===== src/rtl/fetch_ctrl.sv =====
// Instruction fetch controller: one outstanding I$ request, two-slot packets to decode.
// Optional IF_PERF_CNT_EN adds saturating packet and stall counters.
module fetch_ctrl #(
    parameter int unsigned       ADDR_W  = 32,
    parameter logic [ADDR_W-1:0] INIT_PC = '0
) (
    input  logic              clk,
    input  logic              rst_n,
    input  logic              redirect_valid_i,
    input  logic [ADDR_W-1:0] redirect_pc_i,
    output logic              ic_req_valid_o,
    input  logic              ic_req_ready_i,
    output logic [ADDR_W-1:0] ic_req_addr_o,
    input  logic              ic_resp_valid_i,
    input  logic [63:0]       ic_resp_data_i,
    input  logic              ic_resp_err_i,
    output logic [1:0]        out_valid_o,
    output logic [31:0]       out_inst_0_o,
    output logic [31:0]       out_inst_1_o,
    output logic [ADDR_W-1:0] out_addr_0_o,
    output logic [ADDR_W-1:0] out_addr_1_o,
    output logic              out_exc_o,
    input  logic              out_ready_i
`ifdef IF_PERF_CNT_EN
   ,output logic [31:0]       perf_pkt_cnt_o,
    output logic [31:0]       perf_stall_cnt_o
`endif
);
    localparam int unsigned PKT_BYTES = 8;
    localparam logic [ADDR_W-1:0] PKT_INC  = ADDR_W'(PKT_BYTES);
    localparam logic [ADDR_W-1:0] SLOT_INC = ADDR_W'(4);

    localparam logic [2:0] S_IDLE  = 3'd0;
    localparam logic [2:0] S_REQ   = 3'd1;
    localparam logic [2:0] S_WAIT  = 3'd2;
    localparam logic [2:0] S_HOLD  = 3'd3;
    localparam logic [2:0] S_KILL  = 3'd4;
    localparam logic [2:0] S_FAULT = 3'd5;

    logic [2:0]        state_q, state_d;
    logic [ADDR_W-1:0] pc_q, pc_d;
    logic [1:0]        ov_q, ov_d;
    logic              exc_q, exc_d;
    logic [31:0]       inst0_q, inst0_d, inst1_q, inst1_d;
    logic [ADDR_W-1:0] addr0_q, addr0_d, addr1_q, addr1_d;
    logic [ADDR_W-1:0] base;
    logic              outstanding;
    logic              unused_lsb;

    assign base       = {pc_q[ADDR_W-1:3], 3'b000};
    assign unused_lsb = ^{redirect_pc_i[1:0], pc_q[1:0]};

    // A redirect must still swallow the in-flight response if one is owed.
    assign outstanding = (state_q == S_WAIT && !ic_resp_valid_i) ||
                         (state_q == S_REQ  &&  ic_req_ready_i)  ||
                         (state_q == S_KILL && !ic_resp_valid_i);

    always_comb begin
        state_d = state_q;
        pc_d    = pc_q;
        ov_d    = ov_q;
        exc_d   = exc_q;
        inst0_d = inst0_q;
        inst1_d = inst1_q;
        addr0_d = addr0_q;
        addr1_d = addr1_q;
        case (state_q)
            S_IDLE: state_d = S_REQ;
            S_REQ:  if (ic_req_ready_i) state_d = S_WAIT;
            S_WAIT: if (ic_resp_valid_i) begin
                inst0_d = ic_resp_data_i[31:0];
                inst1_d = ic_resp_data_i[63:32];
                addr0_d = base;
                addr1_d = base + SLOT_INC;
                if (ic_resp_err_i) begin
                    state_d = S_FAULT;
                    exc_d   = 1'b1;
                    ov_d    = pc_q[2] ? 2'b10 : 2'b01;
                end else begin
                    state_d = S_HOLD;
                    ov_d    = pc_q[2] ? 2'b10 : 2'b11;
                    pc_d    = base + PKT_INC;
                end
            end
            S_HOLD: if (out_ready_i) begin
                state_d = S_REQ;
                ov_d    = 2'b00;
            end
            S_FAULT: if (out_ready_i) begin
                ov_d  = 2'b00;
                exc_d = 1'b0;
            end
            S_KILL: if (ic_resp_valid_i) state_d = S_REQ;
            default: state_d = S_IDLE;
        endcase
        if (redirect_valid_i) begin
            pc_d    = {redirect_pc_i[ADDR_W-1:2], 2'b00};
            ov_d    = 2'b00;
            exc_d   = 1'b0;
            state_d = outstanding ? S_KILL : S_REQ;
        end
    end

    always_ff @(posedge clk or negedge rst_n) begin
        if (!rst_n) begin
            state_q <= S_IDLE;
            pc_q    <= INIT_PC;
            ov_q    <= 2'b00;
            exc_q   <= 1'b0;
            inst0_q <= '0;
            inst1_q <= '0;
            addr0_q <= '0;
            addr1_q <= '0;
        end else begin
            state_q <= state_d;
            pc_q    <= pc_d;
            ov_q    <= ov_d;
            exc_q   <= exc_d;
            inst0_q <= inst0_d;
            inst1_q <= inst1_d;
            addr0_q <= addr0_d;
            addr1_q <= addr1_d;
        end
    end

    assign ic_req_valid_o = (state_q == S_REQ);
    assign ic_req_addr_o  = ic_req_valid_o ? base : '0;
    assign out_valid_o    = ov_q;
    assign out_exc_o      = exc_q;
    assign out_inst_0_o   = inst0_q;
    assign out_inst_1_o   = inst1_q;
    assign out_addr_0_o   = addr0_q;
    assign out_addr_1_o   = addr1_q;

`ifdef IF_PERF_CNT_EN
    logic [31:0] pkt_q, stall_q;
    logic        pkt_inc, stall_inc;

    assign pkt_inc   = (ov_q != 2'b00) && out_ready_i;
    assign stall_inc = (state_q == S_REQ  && !ic_req_ready_i) ||
                       (state_q == S_HOLD && !out_ready_i);

    always_ff @(posedge clk or negedge rst_n) begin
        if (!rst_n) begin
            pkt_q   <= '0;
            stall_q <= '0;
        end else begin
            if (pkt_inc && pkt_q != '1)     pkt_q   <= pkt_q + 32'd1;
            if (stall_inc && stall_q != '1) stall_q <= stall_q + 32'd1;
        end
    end

    assign perf_pkt_cnt_o   = pkt_q;
    assign perf_stall_cnt_o = stall_q;
`endif

endmodule

===== config.mk =====
export PLATFORM = asap7
export DESIGN_NAME = fetch_ctrl
export DESIGN_NICKNAME = d
export VERILOG_FILES = /design/src/rtl/fetch_ctrl.sv
export SDC_FILE = /design/constraint.sdc
export NUM_CORES = 1
export LEC_CHECK = 0
export BUFFER_PORTS_ARGS = -buffer_cell BUFx2_ASAP7_75t_R
export CORE_ASPECT_RATIO = 1.1
export CORE_UTILIZATION = 53
export CORNER = WC
export CTS_BUF_LIST = BUFx4_ASAP7_75t_R BUFx8_ASAP7_75t_R
export DETAILED_ROUTE_END_ITERATION = 10
export GPL_TIMING_DRIVEN = 0
export PLACE_DENSITY_LB_ADDON = 0.2
export SLEW_MARGIN = 15
export SYNTH_ARGS = -nofsm -noshare
export SYNTH_HDL_FRONTEND = slang
export SYNTH_SLANG_ARGS = --single-unit
export TNS_END_PERCENT = 50

===== constraint.sdc =====
# times in ps, capacitances in fF
create_clock -name clk -period 930 [get_ports clk]
set_input_delay 139.5 -clock clk [delete_from_list [all_inputs] [get_ports clk]]
set_output_delay 139.5 -clock clk [all_outputs]
set_load 2 [all_outputs]

===== asap7_excerpts/config.mk =====
# From asap7/config.mk (excerpt)
# The design's config.mk overrides what is set with ?=.
export DONT_USE_CELLS          = *x1p*_ASAP7* *xp*_ASAP7*
export DONT_USE_CELLS          += SDF* ICG*
export MIN_ROUTING_LAYER       ?= M2
export MIN_CLK_ROUTING_LAYER   ?= M4
export MAX_ROUTING_LAYER       ?= M7

===== asap7_excerpts/tech.lef =====
# From asap7/lef/asap7_tech_1x_201209.lef (excerpt)
LAYER M2
  TYPE ROUTING ;
  DIRECTION HORIZONTAL ;
  WIDTH 0.018 ;
  PITCH 0.045 0.036 ;
END M2
LAYER M3
  TYPE ROUTING ;
  DIRECTION VERTICAL ;
  PITCH 0.036 ;
  WIDTH 0.018 ;
END M3
LAYER M4
  TYPE ROUTING ;
  DIRECTION HORIZONTAL ;
  PITCH 0.048 ;
  WIDTH 0.024 ;
END M4
LAYER M5
  TYPE ROUTING ;
  DIRECTION VERTICAL ;
  PITCH 0.048 ;
  WIDTH 0.024 ;
END M5
LAYER M6
  TYPE ROUTING ;
  DIRECTION HORIZONTAL ;
  PITCH 0.064 ;
  WIDTH 0.032 ;
END M6
LAYER M7
  TYPE ROUTING ;
  DIRECTION VERTICAL ;
  PITCH 0.064 ;
  WIDTH 0.032 ;
  TYPE ROUTING ;
  DIRECTION VERTICAL ;
END M7
# From asap7/lef/asap7sc7p5t_28_R_1x_220121a.lef (excerpt)
SITE asap7sc7p5t
  CLASS CORE ;
  SIZE 0.054 BY 0.270 ;
END asap7sc7p5t

===== asap7_excerpts/setRC.tcl =====
# From asap7/setRC.tcl (excerpt)
# kohm/um and fF/um, for estimates until the routed wires are extracted.
set_layer_rc -layer M2 -resistance 4.62311E-02 -capacitance 1.84542E-01
set_layer_rc -layer M3 -resistance 3.63251E-02 -capacitance 1.53955E-01
set_layer_rc -layer M4 -resistance 2.03083E-02 -capacitance 1.89434E-01
set_layer_rc -layer M5 -resistance 1.93005E-02 -capacitance 1.71593E-01
set_layer_rc -layer M6 -resistance 1.18619E-02 -capacitance 1.76146E-01
set_layer_rc -layer M7 -resistance 1.25311E-02 -capacitance 1.47030E-01
set_wire_rc -signal -resistance 3.23151E-02 -capacitance 1.73323E-01
set_wire_rc -clock -resistance 5.13971E-02 -capacitance 1.44549E-01

===== asap7_excerpts/cells.lib =====
/* An excerpt, not the whole library; the values are those that the flow read. Cells: for some kinds
   of gate, the type with the most total area after synthesis of run 1. It also covers part of the
   worst setup path after synthesis of run 1. Some of that path's arcs have their delay table, in
   full. Where several tables fit an arc's edges, the slowest sets its delay; tables that set no
   delay on this path are left out. All files have the units and conditions of the first. Other
   cells, attributes and tables are omitted. */
/* asap7/lib/NLDM/asap7sc7p5t_AO_RVT_SS_nldm_211120.lib.gz */
library (asap7sc7p5t_AO_RVT_SS_nldm_211120) {
  delay_model : table_lookup;
  capacitive_load_unit (1,ff);
  leakage_power_unit : "1pW";
  time_unit : "1ps";
  voltage_unit : "1V";
  input_threshold_pct_fall : 50;
  input_threshold_pct_rise : 50;
  nom_temperature : 100;
  nom_voltage : 0.63;
  output_threshold_pct_fall : 50;
  output_threshold_pct_rise : 50;
  slew_lower_threshold_pct_fall : 10;
  slew_lower_threshold_pct_rise : 10;
  slew_upper_threshold_pct_fall : 90;
  slew_upper_threshold_pct_rise : 90;
  operating_conditions (PVT_0P63V_100C) {
    process : 1;
    temperature : 100;
    voltage : 0.63;
  }
  cell (AO21x1_ASAP7_75t_R) {
    area : 0.08748;
    leakage_power () {
      value : 1595.57;
    }
    pin (Y) {
      direction : output;
      function : "(A1 * A2) + (B)";
      max_capacitance : 46.08;
    }
    pin (A1) {
      direction : input;
      capacitance : 0.514506;
    }
    pin (A2) {
      direction : input;
      capacitance : 0.528252;
    }
    pin (B) {
      direction : input;
      capacitance : 0.529141;
    }
  }
}
/* asap7/lib/NLDM/asap7sc7p5t_INVBUF_RVT_SS_nldm_220122.lib.gz */
library (asap7sc7p5t_INVBUF_RVT_SS_nldm_211120) {
  cell (BUFx2_ASAP7_75t_R) {
    area : 0.0729;
    leakage_power () {
      value : 1885.9;
    }
    pin (Y) {
      direction : output;
      function : "A";
      max_capacitance : 92.16;
    }
    pin (A) {
      direction : input;
      capacitance : 0.5065;
    }
  }
  cell (INVx1_ASAP7_75t_R) {
    area : 0.04374;
    leakage_power () {
      value : 707.158;
    }
    pin (Y) {
      direction : output;
      function : "!A";
      max_capacitance : 46.08;
    }
    pin (A) {
      direction : input;
      capacitance : 0.578766;
    }
  }
}
/* asap7/lib/NLDM/asap7sc7p5t_OA_RVT_SS_nldm_211120.lib.gz */
library (asap7sc7p5t_OA_RVT_SS_nldm_211120) {
  lu_table_template (delay_template_7x7_x1) {
    variable_1 : input_net_transition;
    variable_2 : total_output_net_capacitance;
  }
  cell (OA211x2_ASAP7_75t_R) {
    area : 0.11664;
    pin (Y) {
      direction : output;
      function : "(A1 * B * C) + (A2 * B * C)";
      max_capacitance : 92.16;
      timing () {
        related_pin : "C";
        timing_sense : positive_unate;
        timing_type : combinational;
        when : "(A1 * A2 * B)";
        cell_fall (delay_template_7x7_x1) {
          index_1 ("5, 10, 20, 40, 80, 160, 320");
          index_2 ("1.44, 2.88, 5.76, 11.52, 23.04, 46.08, 92.16");
          values ( \
            "55.3076, 61.622, 71.4805, 87.7391, 116.997, 173.55, 285.534", \
            "56.8892, 63.1709, 73.0247, 89.2667, 118.586, 175.052, 287.016", \
            "60.2558, 66.5479, 76.3532, 92.6877, 122.004, 178.452, 290.452", \
            "67.6786, 73.9354, 83.786, 100.105, 129.462, 185.945, 297.911", \
            "82.7357, 88.9136, 98.7675, 115.105, 144.441, 200.895, 312.886", \
            "109.168, 115.834, 126.065, 142.508, 171.878, 228.248, 340.224", \
            "146.833, 154.321, 165.662, 183.218, 213.314, 269.73, 381.673" \
          );
        }
      }
    }
    pin (A1) {
      direction : input;
      capacitance : 0.452518;
    }
    pin (A2) {
      direction : input;
      capacitance : 0.481403;
    }
    pin (B) {
      direction : input;
      capacitance : 0.364942;
    }
    pin (C) {
      direction : input;
      capacitance : 0.375156;
    }
  }
}
/* asap7/lib/NLDM/asap7sc7p5t_SEQ_RVT_SS_nldm_220123.lib */
library (asap7sc7p5t_SEQ_RVT_SS_nldm_220123) {
  lu_table_template (delay_template_7x7) {
    variable_1 : input_net_transition;
    variable_2 : total_output_net_capacitance;
  }
  cell (DFFASRHQNx1_ASAP7_75t_R) {
    area : 0.37908;
    leakage_power () {
      value : 4004.39;
    }
    pin (QN) {
      direction : output;
      function : "IQN";
      max_capacitance : 46.08;
      timing () {
        related_pin : "CLK";
        timing_sense : non_unate;
        timing_type : rising_edge;
        cell_fall (delay_template_7x7) {
          index_1 ("5, 10, 20, 40, 80, 160, 320");
          index_2 ("0.72, 1.44, 2.88, 5.76, 11.52, 23.04, 46.08");
          values ( \
            "80.3453, 89.6984, 103.894, 124.444, 157.11, 215.258, 327.35", \
            "82.1774, 91.5516, 105.75, 126.286, 158.988, 217.08, 329.112", \
            "85.879, 95.2297, 109.433, 129.978, 162.66, 220.817, 332.963", \
            "92.7843, 102.134, 116.347, 136.878, 169.595, 227.733, 339.94", \
            "103.8, 113.186, 127.4, 147.952, 180.674, 238.76, 350.848", \
            "119.48, 128.851, 143.06, 163.615, 196.357, 254.443, 366.515", \
            "141.763, 151.05, 165.217, 185.76, 218.484, 276.574, 388.898" \
          );
        }
      }
    }
    pin (CLK) {
      direction : input;
      capacitance : 0.433982;
    }
    pin (D) {
      direction : input;
      capacitance : 0.527811;
    }
    pin (RESETN) {
      direction : input;
      capacitance : 0.704025;
    }
    pin (SETN) {
      direction : input;
      capacitance : 1.02641;
    }
    ff (IQN,IQNN) {
      clear : "!SETN";
      clocked_on : "CLK";
      next_state : "!D";
      preset : "!RESETN";
    }
  }
}
/* asap7/lib/NLDM/asap7sc7p5t_SIMPLE_RVT_SS_nldm_211120.lib.gz */
library (asap7sc7p5t_SIMPLE_RVT_SS_nldm_211120) {
  lu_table_template (delay_template_7x7_x1) {
    variable_1 : input_net_transition;
    variable_2 : total_output_net_capacitance;
  }
  cell (AND2x2_ASAP7_75t_R) {
    area : 0.08748;
    leakage_power () {
      value : 2258.46;
    }
    pin (Y) {
      direction : output;
      function : "(A * B)";
      max_capacitance : 92.16;
    }
    pin (A) {
      direction : input;
      capacitance : 0.447496;
    }
    pin (B) {
      direction : input;
      capacitance : 0.490388;
    }
  }
  cell (OR3x1_ASAP7_75t_R) {
    area : 0.08748;
    pin (Y) {
      direction : output;
      function : "(A) + (B) + (C)";
      max_capacitance : 46.08;
      timing () {
        related_pin : "C";
        timing_sense : positive_unate;
        timing_type : combinational;
        cell_fall (delay_template_7x7_x1) {
          index_1 ("5, 10, 20, 40, 80, 160, 320");
          index_2 ("0.72, 1.44, 2.88, 5.76, 11.52, 23.04, 46.08");
          values ( \
            "43.1336, 48.6578, 57.6897, 73.1781, 101.795, 157.706, 269.092", \
            "44.2832, 49.8127, 58.8612, 74.3498, 102.966, 158.86, 270.26", \
            "46.2898, 51.8108, 60.8392, 76.32, 104.954, 160.882, 272.265", \
            "49.9615, 55.4759, 64.4735, 79.9924, 108.598, 164.506, 275.89", \
            "55.8616, 61.5917, 70.8082, 86.4769, 115.17, 171.063, 282.463", \
            "63.9555, 70.0792, 79.7669, 95.8531, 124.937, 181.136, 292.48", \
            "75.9836, 82.5547, 92.858, 109.67, 139.301, 195.703, 307.468" \
          );
        }
      }
    }
    pin (A) {
      direction : input;
      capacitance : 0.549179;
    }
    pin (B) {
      direction : input;
      capacitance : 0.510903;
    }
    pin (C) {
      direction : input;
      capacitance : 0.511424;
    }
  }
}

# Use of the excerpt's cells after synthesis of run 1
# synth_cell_usage
cell_type,n,area_um2
DFFASRHQNx1,130,49.280
AO21x1,92,8.048
AND2x2,87,7.611
BUFx2,85,6.196
INVx1,106,4.636
OR3x1,22,1.925
OA211x2,2,0.233
types not in the excerpt (28),197,21.243
all cells,721,99.173

# Slew, load and delay along the worst setup path after synthesis of run 1
# No wires, ideal clock.
# synth_path_start
path_kind,flip-flop to flip-flop
launch_clock_arrival_ps,0.0
# synth_path_arcs
cell_type,arc,edge_in_out,input_transition_ps,fanout,load_fF,arc_delay_ps
DFFASRHQNx1,CLK to QN,rise to fall,0.0,6,4.53,113.8
OR4x1,B to Y,fall to fall,75.5,1,1.12,70.7
BUFx6f,A to Y,fall to fall,27.8,8,4.75,33.7
OR3x2,B to Y,fall to fall,15.6,5,2.91,62.0
OR4x1,B to Y,fall to fall,31.8,4,3.23,77.0
OR3x1,C to Y,fall to fall,47.4,1,0.37,48.3
OA211x2,C to Y,fall to fall,15.7,1,1.12,57.4
BUFx6f,A to Y,fall to fall,22.9,1,0.52,27.0
# synth_path_end
t_arrival_ps,490.0
t_required_ps,919.4
path_slack_ps,429.4

==> impl_metrics.ini, run 1 <==
[pwr]
ir_drop_mv = 1.80
cellPowerDensity_nw_per_um2 = 5150
leakagePower_uw = 1.29

[finish]
syn_to_final_growth_pct = 33.2
antenna_cells = 0
layout_commonest_cell = BUFx2
drive_gt1_share_pct = 45.9
fin_nets = 1236
final_cell_mix = 339 x BUFx2, 130 x DFFASRHQNx1, 130 x TIEHIx1

[timing]
fin_crit_sh_pct = 69.3
rsz0062_at_grt = false
max_freq_mhz = 1550
fin_skew_ps = 7.66
maxSlewViolCount = 0
min_period_ps = 645
fin_hold_ws_ps = 25.6
final_hold_viol_count = 0
tightest_slew_ps = 108
layout_setup_ws_ps = 285
slew_headroom_pct = 66.2
setup_tns_ps = 0
setup_viol = 0

[detailed_routing]
m2_length_um = 802
via_count = 7686
via_per_inst = 6.15
drt_iter0_drc = 147
drtAntennaViolNets = 0
wl_m3_mm = 1.14
drt-pass1-iter-count = 4
finalWirelength_mm = 2.36
wl_per_cell_um = 1.89
drc_errors = 0
wl_m4_um = 268

[setup_path]
worstSetupPathType = flip-flop to output pin
worstPathRequired_ps = 791
worstSetupEndpointType = output pin
setup.worst_path.end = ic_req_addr_o[26]
cp_max_fo = 10
cp-startpoint = state_q[1]
rr_worst_depth = 7
reg2reg_to = pc_q[27]
crit_path_start_kind = flip-flop
reg2reg_from = pc_q[4]
reg2reg_slack_ps = 396
arrival_ps = 505

[clock_network]
cts_max_level = 4
clk_latency_ps = 114
cts_setup_buffers = 0
cts_buffers = 17
clockBufferDepth = 2
cts_hold_buf = 0
post_cts_resized = 0
clk_pin_slew_ps = 26
cts_tree = built
cts_root_buf = BUFx4
clock_sinks = 130

[worst_hold_path]
hold_class = input pin to asynchronous set/reset pin

[grt]
track_usage_pct = 11.7
grt_pass1_vias = 7248
grt_pass1_wl_mm = 3.65
grt_max_degree = 56
grt_overflow = 0

[synth]
synth_fa_ha_area_share_pct = 0
synth.avg_cell_area_sq_um = 0.138
synthCells = 721
synth_comb_area_leader = simple AND/OR/NAND/NOR gates
yosys_most_used_dff = DFFASRHQNx1
synth-compound-area-share_pct = 15.8
synth.yosys.warnings = 1
synth-seq-area-share_pct = 49.7
ys_seq_elements = 130
yosys.area_share.xor_xnor_pct = 2.26
yosysUniqueCellTypes = 35
syn-cell-area_sq_um = 99.2
async_reset_ff_share_pct = 100
synthSimpleGateAreaFrac_pct = 20.7

[placement]
gp_congestion = 0.564
port_buffers = 255
preCtsSetupSlack_ps = 405
dpl.hpwl_mm = 1.86

[die]
ios = 267
die_area_sq_um = 246
initial_core_util_pct = 54.3
die_x_um = 15.0
num_rows = 52
core-area_sq_um = 183
die_h_um = 16.3

[outcome]
status = complete, no violations

[run]
cap_violations = 0
==> cell families (layout without fill, tap and decap cells) <==
group | after synthesis | count (layout)
and+or+nand+nor | 226 | 226
xor gates and xnor gates | 14 | 14
buffers and inverters | 195 | 484
other | 2 | 138
AOI/OAI and AO/OA | 154 | 154
DFF | 130 | 130
==> how the worst min path moves through the flow <==
stage | startpoint | end | slack, ps | cells after the start
after detailed placement | out_addr_1_o[2] | out_addr_1_o[2] | 83 | 1
after CTS | rst_n | out_inst_1_o[21] | 25 | 1
after global routing | rst_n | out_inst_1_o[13] | 21 | 1
final | rst_n | out_inst_1_o[21] | 26 | 1
after floorplan | out_addr_1_o[2] | out_addr_1_o[2] | 78 | 1
after global placement | out_addr_1_o[2] | out_addr_1_o[2] | 82 | 1
==> routing by layer <==
layer,up-vias,share of wire [%],track usage [%]
M1,2938,-,-
M2,4011,34,25.8
M3,573,48,23.7
M4,164,11,3.32
M5,0,6.3,4.61
M6,0,0,0
M7,-,0,0
==> sequential cells by signal, indices dropped and copies added (netlist names) <==
name / cells
out_addr_0_o: 28
out_addr_1_o: 2
out_exc_o: 1
out_inst_0_o: 32
out_inst_1_o: 32
out_valid_o: 2
pc_q: 30
state_q: 3
==> critical path, stage by stage, from the launching register on <==
cell and delay, ps:
DFFASRHQNx1 85, BUFx2 53, INVx1 48, OR3x1 55
BUFx2 73, NOR2x1 30, BUFx2 42
==> final cells by class <==
cell class | instances | area, sq um
multi-input cells | 394 | 38.4
plain buffers | 89 | 6.75
inverters | 106 | 4.64
well taps | 104 | 3.03
tie cells | 138 | 6.04
flip-flops and latches | 130 | 49.3
clock inverters | 14 | 1.52
repair buffers | 257 | 19.4
fillers | 1034 | 50.6
clock buffers | 18 | 3.00
==> power by group <==
group	switching (uW)	leakage (uW)	internal, uW
combinational	174	0.911	176
sequential	17.3	0.306	201
clock	55.2	0.0778	55.2
==> through the flow <==
step | util (%) | total power (uW) | cell area (sq um) | cells
2_1_floorplan | - | 458 | 105 | 857
3_3_place_gp | 69.4 | 569 | 127 | 1216
3_5_place_dp | 69.8 | 574 | 128 | 1218
4_1_cts | 72.3 | 684 | 132 | 1250
5_1_grt | 72.3 | 704 | 132 | 1250
6_report | 72.3 | 681 | 132 | 1250
==> cells in the mapped netlist, types with 2 or more instances <==
library cell	count	area share, %
AO21x1	92	8.1
NOR3x1	2	0.32
AOI211x1	2	0.35
XNOR2x2	2	0.32
INVx1	106	4.7
NOR2x1	35	3.1
OR2x2	3	0.26
OA21x2	32	3.3
AND3x1	6	0.53
OR5x1	6	0.71
DFFASRHQNx1	130	50
AO22x1	5	0.66
XOR2x2	12	1.9
AOI21x1	2	0.24
BUFx6f	3	0.44
BUFx2	85	6.2
AO31x2	3	0.71
OAI21x1	10	1.2
OR4x1	21	2.2
OA211x2	2	0.24
OR3x1	22	1.9
NAND2x1	38	3.4
AND2x2	87	7.7
OR4x2	3	0.35
AO221x1	2	0.29
Note: power is estimated with default switching activity, not from simulation.
==> inputs of run 2 (changes only) <==
- ABC_AREA: default -> 1
- CORE_UTILIZATION: 53 -> 49
- clock period: 930 -> 550 ps (I/O delays scaled with it)
==> run 2 against run 1 <==
Compared with the run above:
- critical path type unchanged
- sequential share of layout area decreased by 3.9 points
- largest power group unchanged
- non-clock buffer count rose by 81
- clock skew increased by 0.41 ps
- die area increased by 14%
- sequential power rose by 78%
- utilization down 2.5 points
- count of clock-buffer cells in the layout shrank 1
- combinational power grew 62%
==> impl_metrics.ini, run 2 <==
[synth]
synth.avg_cell_area_sq_um = 0.132
yosys_most_used_dff = DFFASRHQNx1
yosysUniqueCellTypes = 30
async_reset_ff_share_pct = 100
synth_top_area_share_pct = 46.4
yosysMostFrequentCell = INVx1
syn-cell-area_sq_um = 106
yosys-top-cells-area = DFFASRHQNx1 46%, NOR2x1 11%, AO21x1 8.3%, INVx1 6.0%, OAI21x1 4.9%
synthCells = 807
synth.yosys.warnings = 1
ys_seq_elements = 130
synth-seq-area-share_pct = 46.4
yosys-top-cells-count = 145 x INVx1, 138 x NOR2x1, 130 x DFFASRHQNx1
yosysTopAreaCell = DFFASRHQNx1

[pwr]
ir_drop_mv = 2.46
cellPowerDensity_nw_per_um2 = 7850
leakagePower_uw = 1.44

[detailed_routing]
drt_iter0_drc = 153
via_count = 8695
wl_m4_um = 325
drtAntennaViolNets = 0
finalWirelength_mm = 2.60
via_per_inst = 6.05
wl_per_cell_um = 1.81
m2_length_um = 913
drc_errors = 0
drt-pass1-iter-count = 3
wl_m3_mm = 1.26

[grt]
use_m4_pct = 3.88
grt_pass1_wl_mm = 4.17
track_usage_pct = 11.4
grt_max_degree = 64
grt_overflow = 0
use_m3_pct = 23.1
m2_usage_pct = 26.0
grt_pass1_vias = 8264
busiest_layer = M2

[finish]
antenna_cells = 0
fin_cells = 1438
fin_nets = 1416
layout_commonest_cell = BUFx2
syn_to_final_growth_pct = 38.9
drive_gt1_share_pct = 37.4
final_cell_mix = 408 x BUFx2, 145 x INVx1, 138 x NOR2x1

[run]
cap_violations = 0

[die]
die_h_um = 17.4
num_rows = 56
die_x_um = 16.0
die_area_sq_um = 280
ios = 267
initial_core_util_pct = 50.2
core-area_sq_um = 211

[setup_path]
crit_path_start_kind = flip-flop
reg2reg_from = state_q[0]
cp_max_fo = 10
worstSetupEndpointType = output pin
rr_worst_depth = 9
arrival_ps = 432
reg2reg_slack_ps = 72
worstPathRequired_ps = 468
reg2reg_to = pc_q[20]
worstSetupPathType = flip-flop to output pin

[timing]
fin_crit_sh_pct = 93.6
layout_setup_ws_ps = 35.3
setup_tns_ps = 0
setup_viol = 0
slew_headroom_pct = 65.5
fin_skew_ps = 8.08
min_period_ps = 515
fin_hold_ws_ps = 12.8
tightest_slew_ps = 110
final_hold_viol_count = 0
max_freq_mhz = 1940
maxSlewViolCount = 0
rsz0062_at_grt = false

[placement]
preCtsSetupSlack_ps = 68.9
dpl.hpwl_mm = 1.99
dpl.cell_count = 1313
gp_congestion = 0.570
port_buffers = 256

[clock_network]
clock_sinks = 130
clockBufferDepth = 2
cts_root_buf = BUFx4
clk_latency_ps = 115
cts_max_level = 4
clk_pin_slew_ps = 28
cts_tree = built
cts_buffers = 17

[worst_hold_path]
hold_class = input pin to asynchronous set/reset pin

[outcome]
status = complete, no violations
[run 2: how the worst max path moves through the flow]
stage               start           endpoint  slack, ps  cells after the start
2_1_floorplan  state_q[1]  ic_req_addr_o[21]        128                      5
3_3_place_gp        rst_n   out_inst_1_o[29]         50                      1
3_5_place_dp   state_q[1]  ic_req_addr_o[23]         69                      6
4_1_cts        state_q[1]   ic_req_addr_o[9]         16                      5
5_1_grt        state_q[2]  ic_req_addr_o[21]         13                      5
6_report       state_q[2]  ic_req_addr_o[22]         35                      5
[run 2: cell type report]
class                      count  area, sq um
clock buffer                  17         2.90
tie                          138         6.04
timing repair buffer         352         26.5
inverter                     147         6.47
clock inverter                15         2.76
buffer                        75         5.88
fill                        1174         63.9
sequential                   130         49.3
multi-input combinational    452         44.5
tap                          112         3.27
[run 2: timing repair]
item | in CTS | in global routing
setup buffers | 2 | 0
hold buffers | 91 | 1
gates resized for setup | 0 | 1
hold endpoints to repair | 103 | 1
pin swaps | 0 | 0
endpoints found under the setup margin | 18 | 3
[run 2: metrics by stage]
step / util [%] / instance area [sq um] / total power, uW
global route: 69.8 / 148 / 1200
global placement: 63.4 / 134 / 945
detailed placement: 63.9 / 135 / 953
CTS: 69.7 / 147 / 1160
floorplan: - / 112 / 761
finish: 69.8 / 148 / 1160
[run 2: routing by layer]
metal / part of all wire [%] / vias up
M1: - / 3354
M3: 48 / 614
M4: 12 / 126
M5: 4.1 / 0
M7: 0 / -
M6: 0 / 0
M2: 35 / 4601
[run 2: cells by family after synthesis]
kind of cell	Yosys count	synth area share, %
other	2	0.0823
buffers and inverters	223	11.7
XOR/XNOR	11	1.66
flip-flops	130	46.4
AO/OA/AOI/OAI	179	17.5
AND/OR/NAND/NOR	262	22.7
[run 2: power breakdown]
group,switching (uW),leakage [uW],internal (uW)
clock network,104,0.0843,95.4
logic,295,1.05,274
registers,56.7,0.306,332
[run 2: critical path, cell delays in order, from the launching register on]
cell         delay, ps
DFFASRHQNx1         88
BUFx6f              37
BUFx2               50
BUFx2               60
AND3x1              46
BUFx2               33
==> inputs of run 3 (changes only) <==
- ABC_AREA: 1 -> 0
- CORE_UTILIZATION: 49 -> 48
==> run 3 against run 2 <==
Compared with the run above:
- routed wire length shrank 4.5%
- count of clock-buffer cells in the layout increased by 2
- sequential share of layout area grew 2.3 points
- via count is 7.0% lower
- die area decreased by 4.1%
- utilization down 1.8 points
- maximum frequency decreased by 4.7%
- first-iteration DRC count up 37%
- clock power fell by 8%
- critical endpoint is now pc_q[27]
- highest routed layer unchanged
==> impl_metrics.ini, run 3 (synthesized netlist as in run 1, its figures left out) <==
[detailed_routing]
m2_length_um = 815
via_per_inst = 6.07
drt-pass1-iter-count = 3
drtAntennaViolNets = 0
drt_iter0_drc = 209
wl_per_cell_um = 1.86
wl_m3_mm = 1.25
finalWirelength_mm = 2.49
wl_m4_um = 283
via_count = 8089
drc_errors = 0

[setup_path]
crit_path_start_kind = flip-flop
path_cells = OR4x1 > BUFx6f > OR3x2 > OR4x1 > OR3x1 > OA211x2 > BUFx6f
arrival_ps = 646
cp_max_fo = 8
cpMaxStageDelayCell = DFFASRHQNx1
worstSetupPathType = flip-flop to flip-flop
reg2reg_from = pc_q[4]
worstPathRequired_ps = 655
critPathMaxStageDelay_ps = 133
worstSetupEndpointType = flip-flop
cp-startpoint = pc_q[4]

[timing]
fin_crit_sh_pct = 98.2
setup_viol = 0
fin_hold_ws_ps = 15.5
fin_skew_ps = 8.03
rsz0062_at_grt = true
maxSlewViolCount = 0
min_period_ps = 540
final_hold_viol_count = 0
tightest_slew_ps = 110
slew_headroom_pct = 65.7
max_freq_mhz = 1850

[grt]
grt_pass1_vias = 7652
grt_overflow = 0
track_usage_pct = 11.2
grt_max_degree = 50
grt_pass1_wl_mm = 3.82

[clock_network]
clk_pin_slew_ps = 26
cts_tree = built
cts_setup_buffers = 0
cts_root_buf = BUFx4
clk_latency_ps = 115
clockBufferDepth = 2
cts_buffers = 17
clock_sinks = 130
cts_max_level = 4

[finish]
syn_to_final_growth_pct = 39.0
fin_nets = 1314
layout_commonest_cell = BUFx2
final_cell_mix = 412 x BUFx2, 130 x DFFASRHQNx1, 130 x TIEHIx1
drive_gt1_share_pct = 49.5
antenna_cells = 0
fin_cells = 1333
final_util_pct = 68.0

[pwr]
cellPowerDensity_nw_per_um2 = 8410
p_int_uw = 742
leakagePower_uw = 1.37
seqPwrFrac_pct = 31.9
combPwrFrac_pct = 52.3
p_sw_share_pct = 35.9
power.clock.fraction_pct = 15.8
ir_drop_mv = 2.51
power.switching_uw = 416

[placement]
dpl.hpwl_mm = 1.90
dpl.cell_count = 1224
port_buffers = 255
gp_congestion = 0.569

[run]
cap_violations = 0

[die]
die_x_um = 15.7
die_h_um = 17.1
initial_core_util_pct = 48.9
core-area_sq_um = 203
ios = 267
num_rows = 55
die_area_sq_um = 268

[worst_hold_path]
hold_class = input pin to flip-flop
worstHoldStart = redirect_pc_i[20]

[outcome]
status = complete, no violations
run 3: power groups by stage:
stage	combinational, uW	clock [uW]	sequential [uW]
3_5_place_dp	595	0	375
6_report	607	183	370
5_1_grt	635	192	374
3_3_place_gp	588	0	374
4_1_cts	608	185	370
2_1_floorplan	403	0	371
run 3: per-layer routing:
| layer | GRT usage [%] | share of wire (%) |
|---|---|---|
| M7 | 0 | 0 |
| M6 | 0 | 0 |
| M5 | 3.48 | 5.4 |
| M4 | 3.38 | 11 |
| M3 | 23.8 | 50 |
| M2 | 24.0 | 33 |
run 3: repair_timing:
| action | 4_1_cts | 5_1_grt |
|---|---|---|
| gates resized for setup | 9 | 2 |
| hold endpoints to repair | 115 | 0 |
| cloned | 0 | 0 |
| pin swaps | 1 | 0 |
| endpoints found under the setup margin | 30 | 30 |
| hold buffers | 78 | 0 |
run 3: critical path: cells and delay by family, from the launching register on:
| kind | cells | cell delay, ps |
|---|---|---|
| AO/OA/AOI/OAI | 1 | 59 |
| AND/OR/NAND/NOR | 4 | 274 |
| flip-flops | 1 | 133 |
| buffers and inverters | 2 | 62 |
run 3: layout make-up:
cell class	count	area, sq um
Buffer	89	6.94
Clock buffer	19	3.18
Clock inverter	12	1.04
Fill cell	1142	65.0
Inverter	106	4.65
Multi-Input combinational cell	394	38.4
Sequential cell	130	49.3
Tap cell	110	3.21
Tie cell	138	6.04
Timing Repair Buffer	335	25.1
run 3: final timing paths:
kind                                          to  depth (start not counted)  slack (ps)
worst max-delay path                    pc_q[27]                          7          10
worst min-delay path                    pc_q[20]                          3          16
worst max register to register          pc_q[27]                          7          10
worst min register to register   out_addr_1_o[2]                          1          81
max in group asynchronous         out_valid_o[1]                          4         420
min in group asynchronous       out_inst_1_o[23]                          3          22
run 3: stage by stage:
stage          setup slack, ps  power (uW)  TNS, ps  cell area (sq um)
2_1_floorplan             49.4         774        0                105
3_3_place_gp              26.0         962        0                127
6_report                  9.78        1160        0                138
5_1_grt                  -3.23        1200    -12.8                138
3_5_place_dp              22.6         970        0                128
4_1_cts                   3.36        1160        0                138
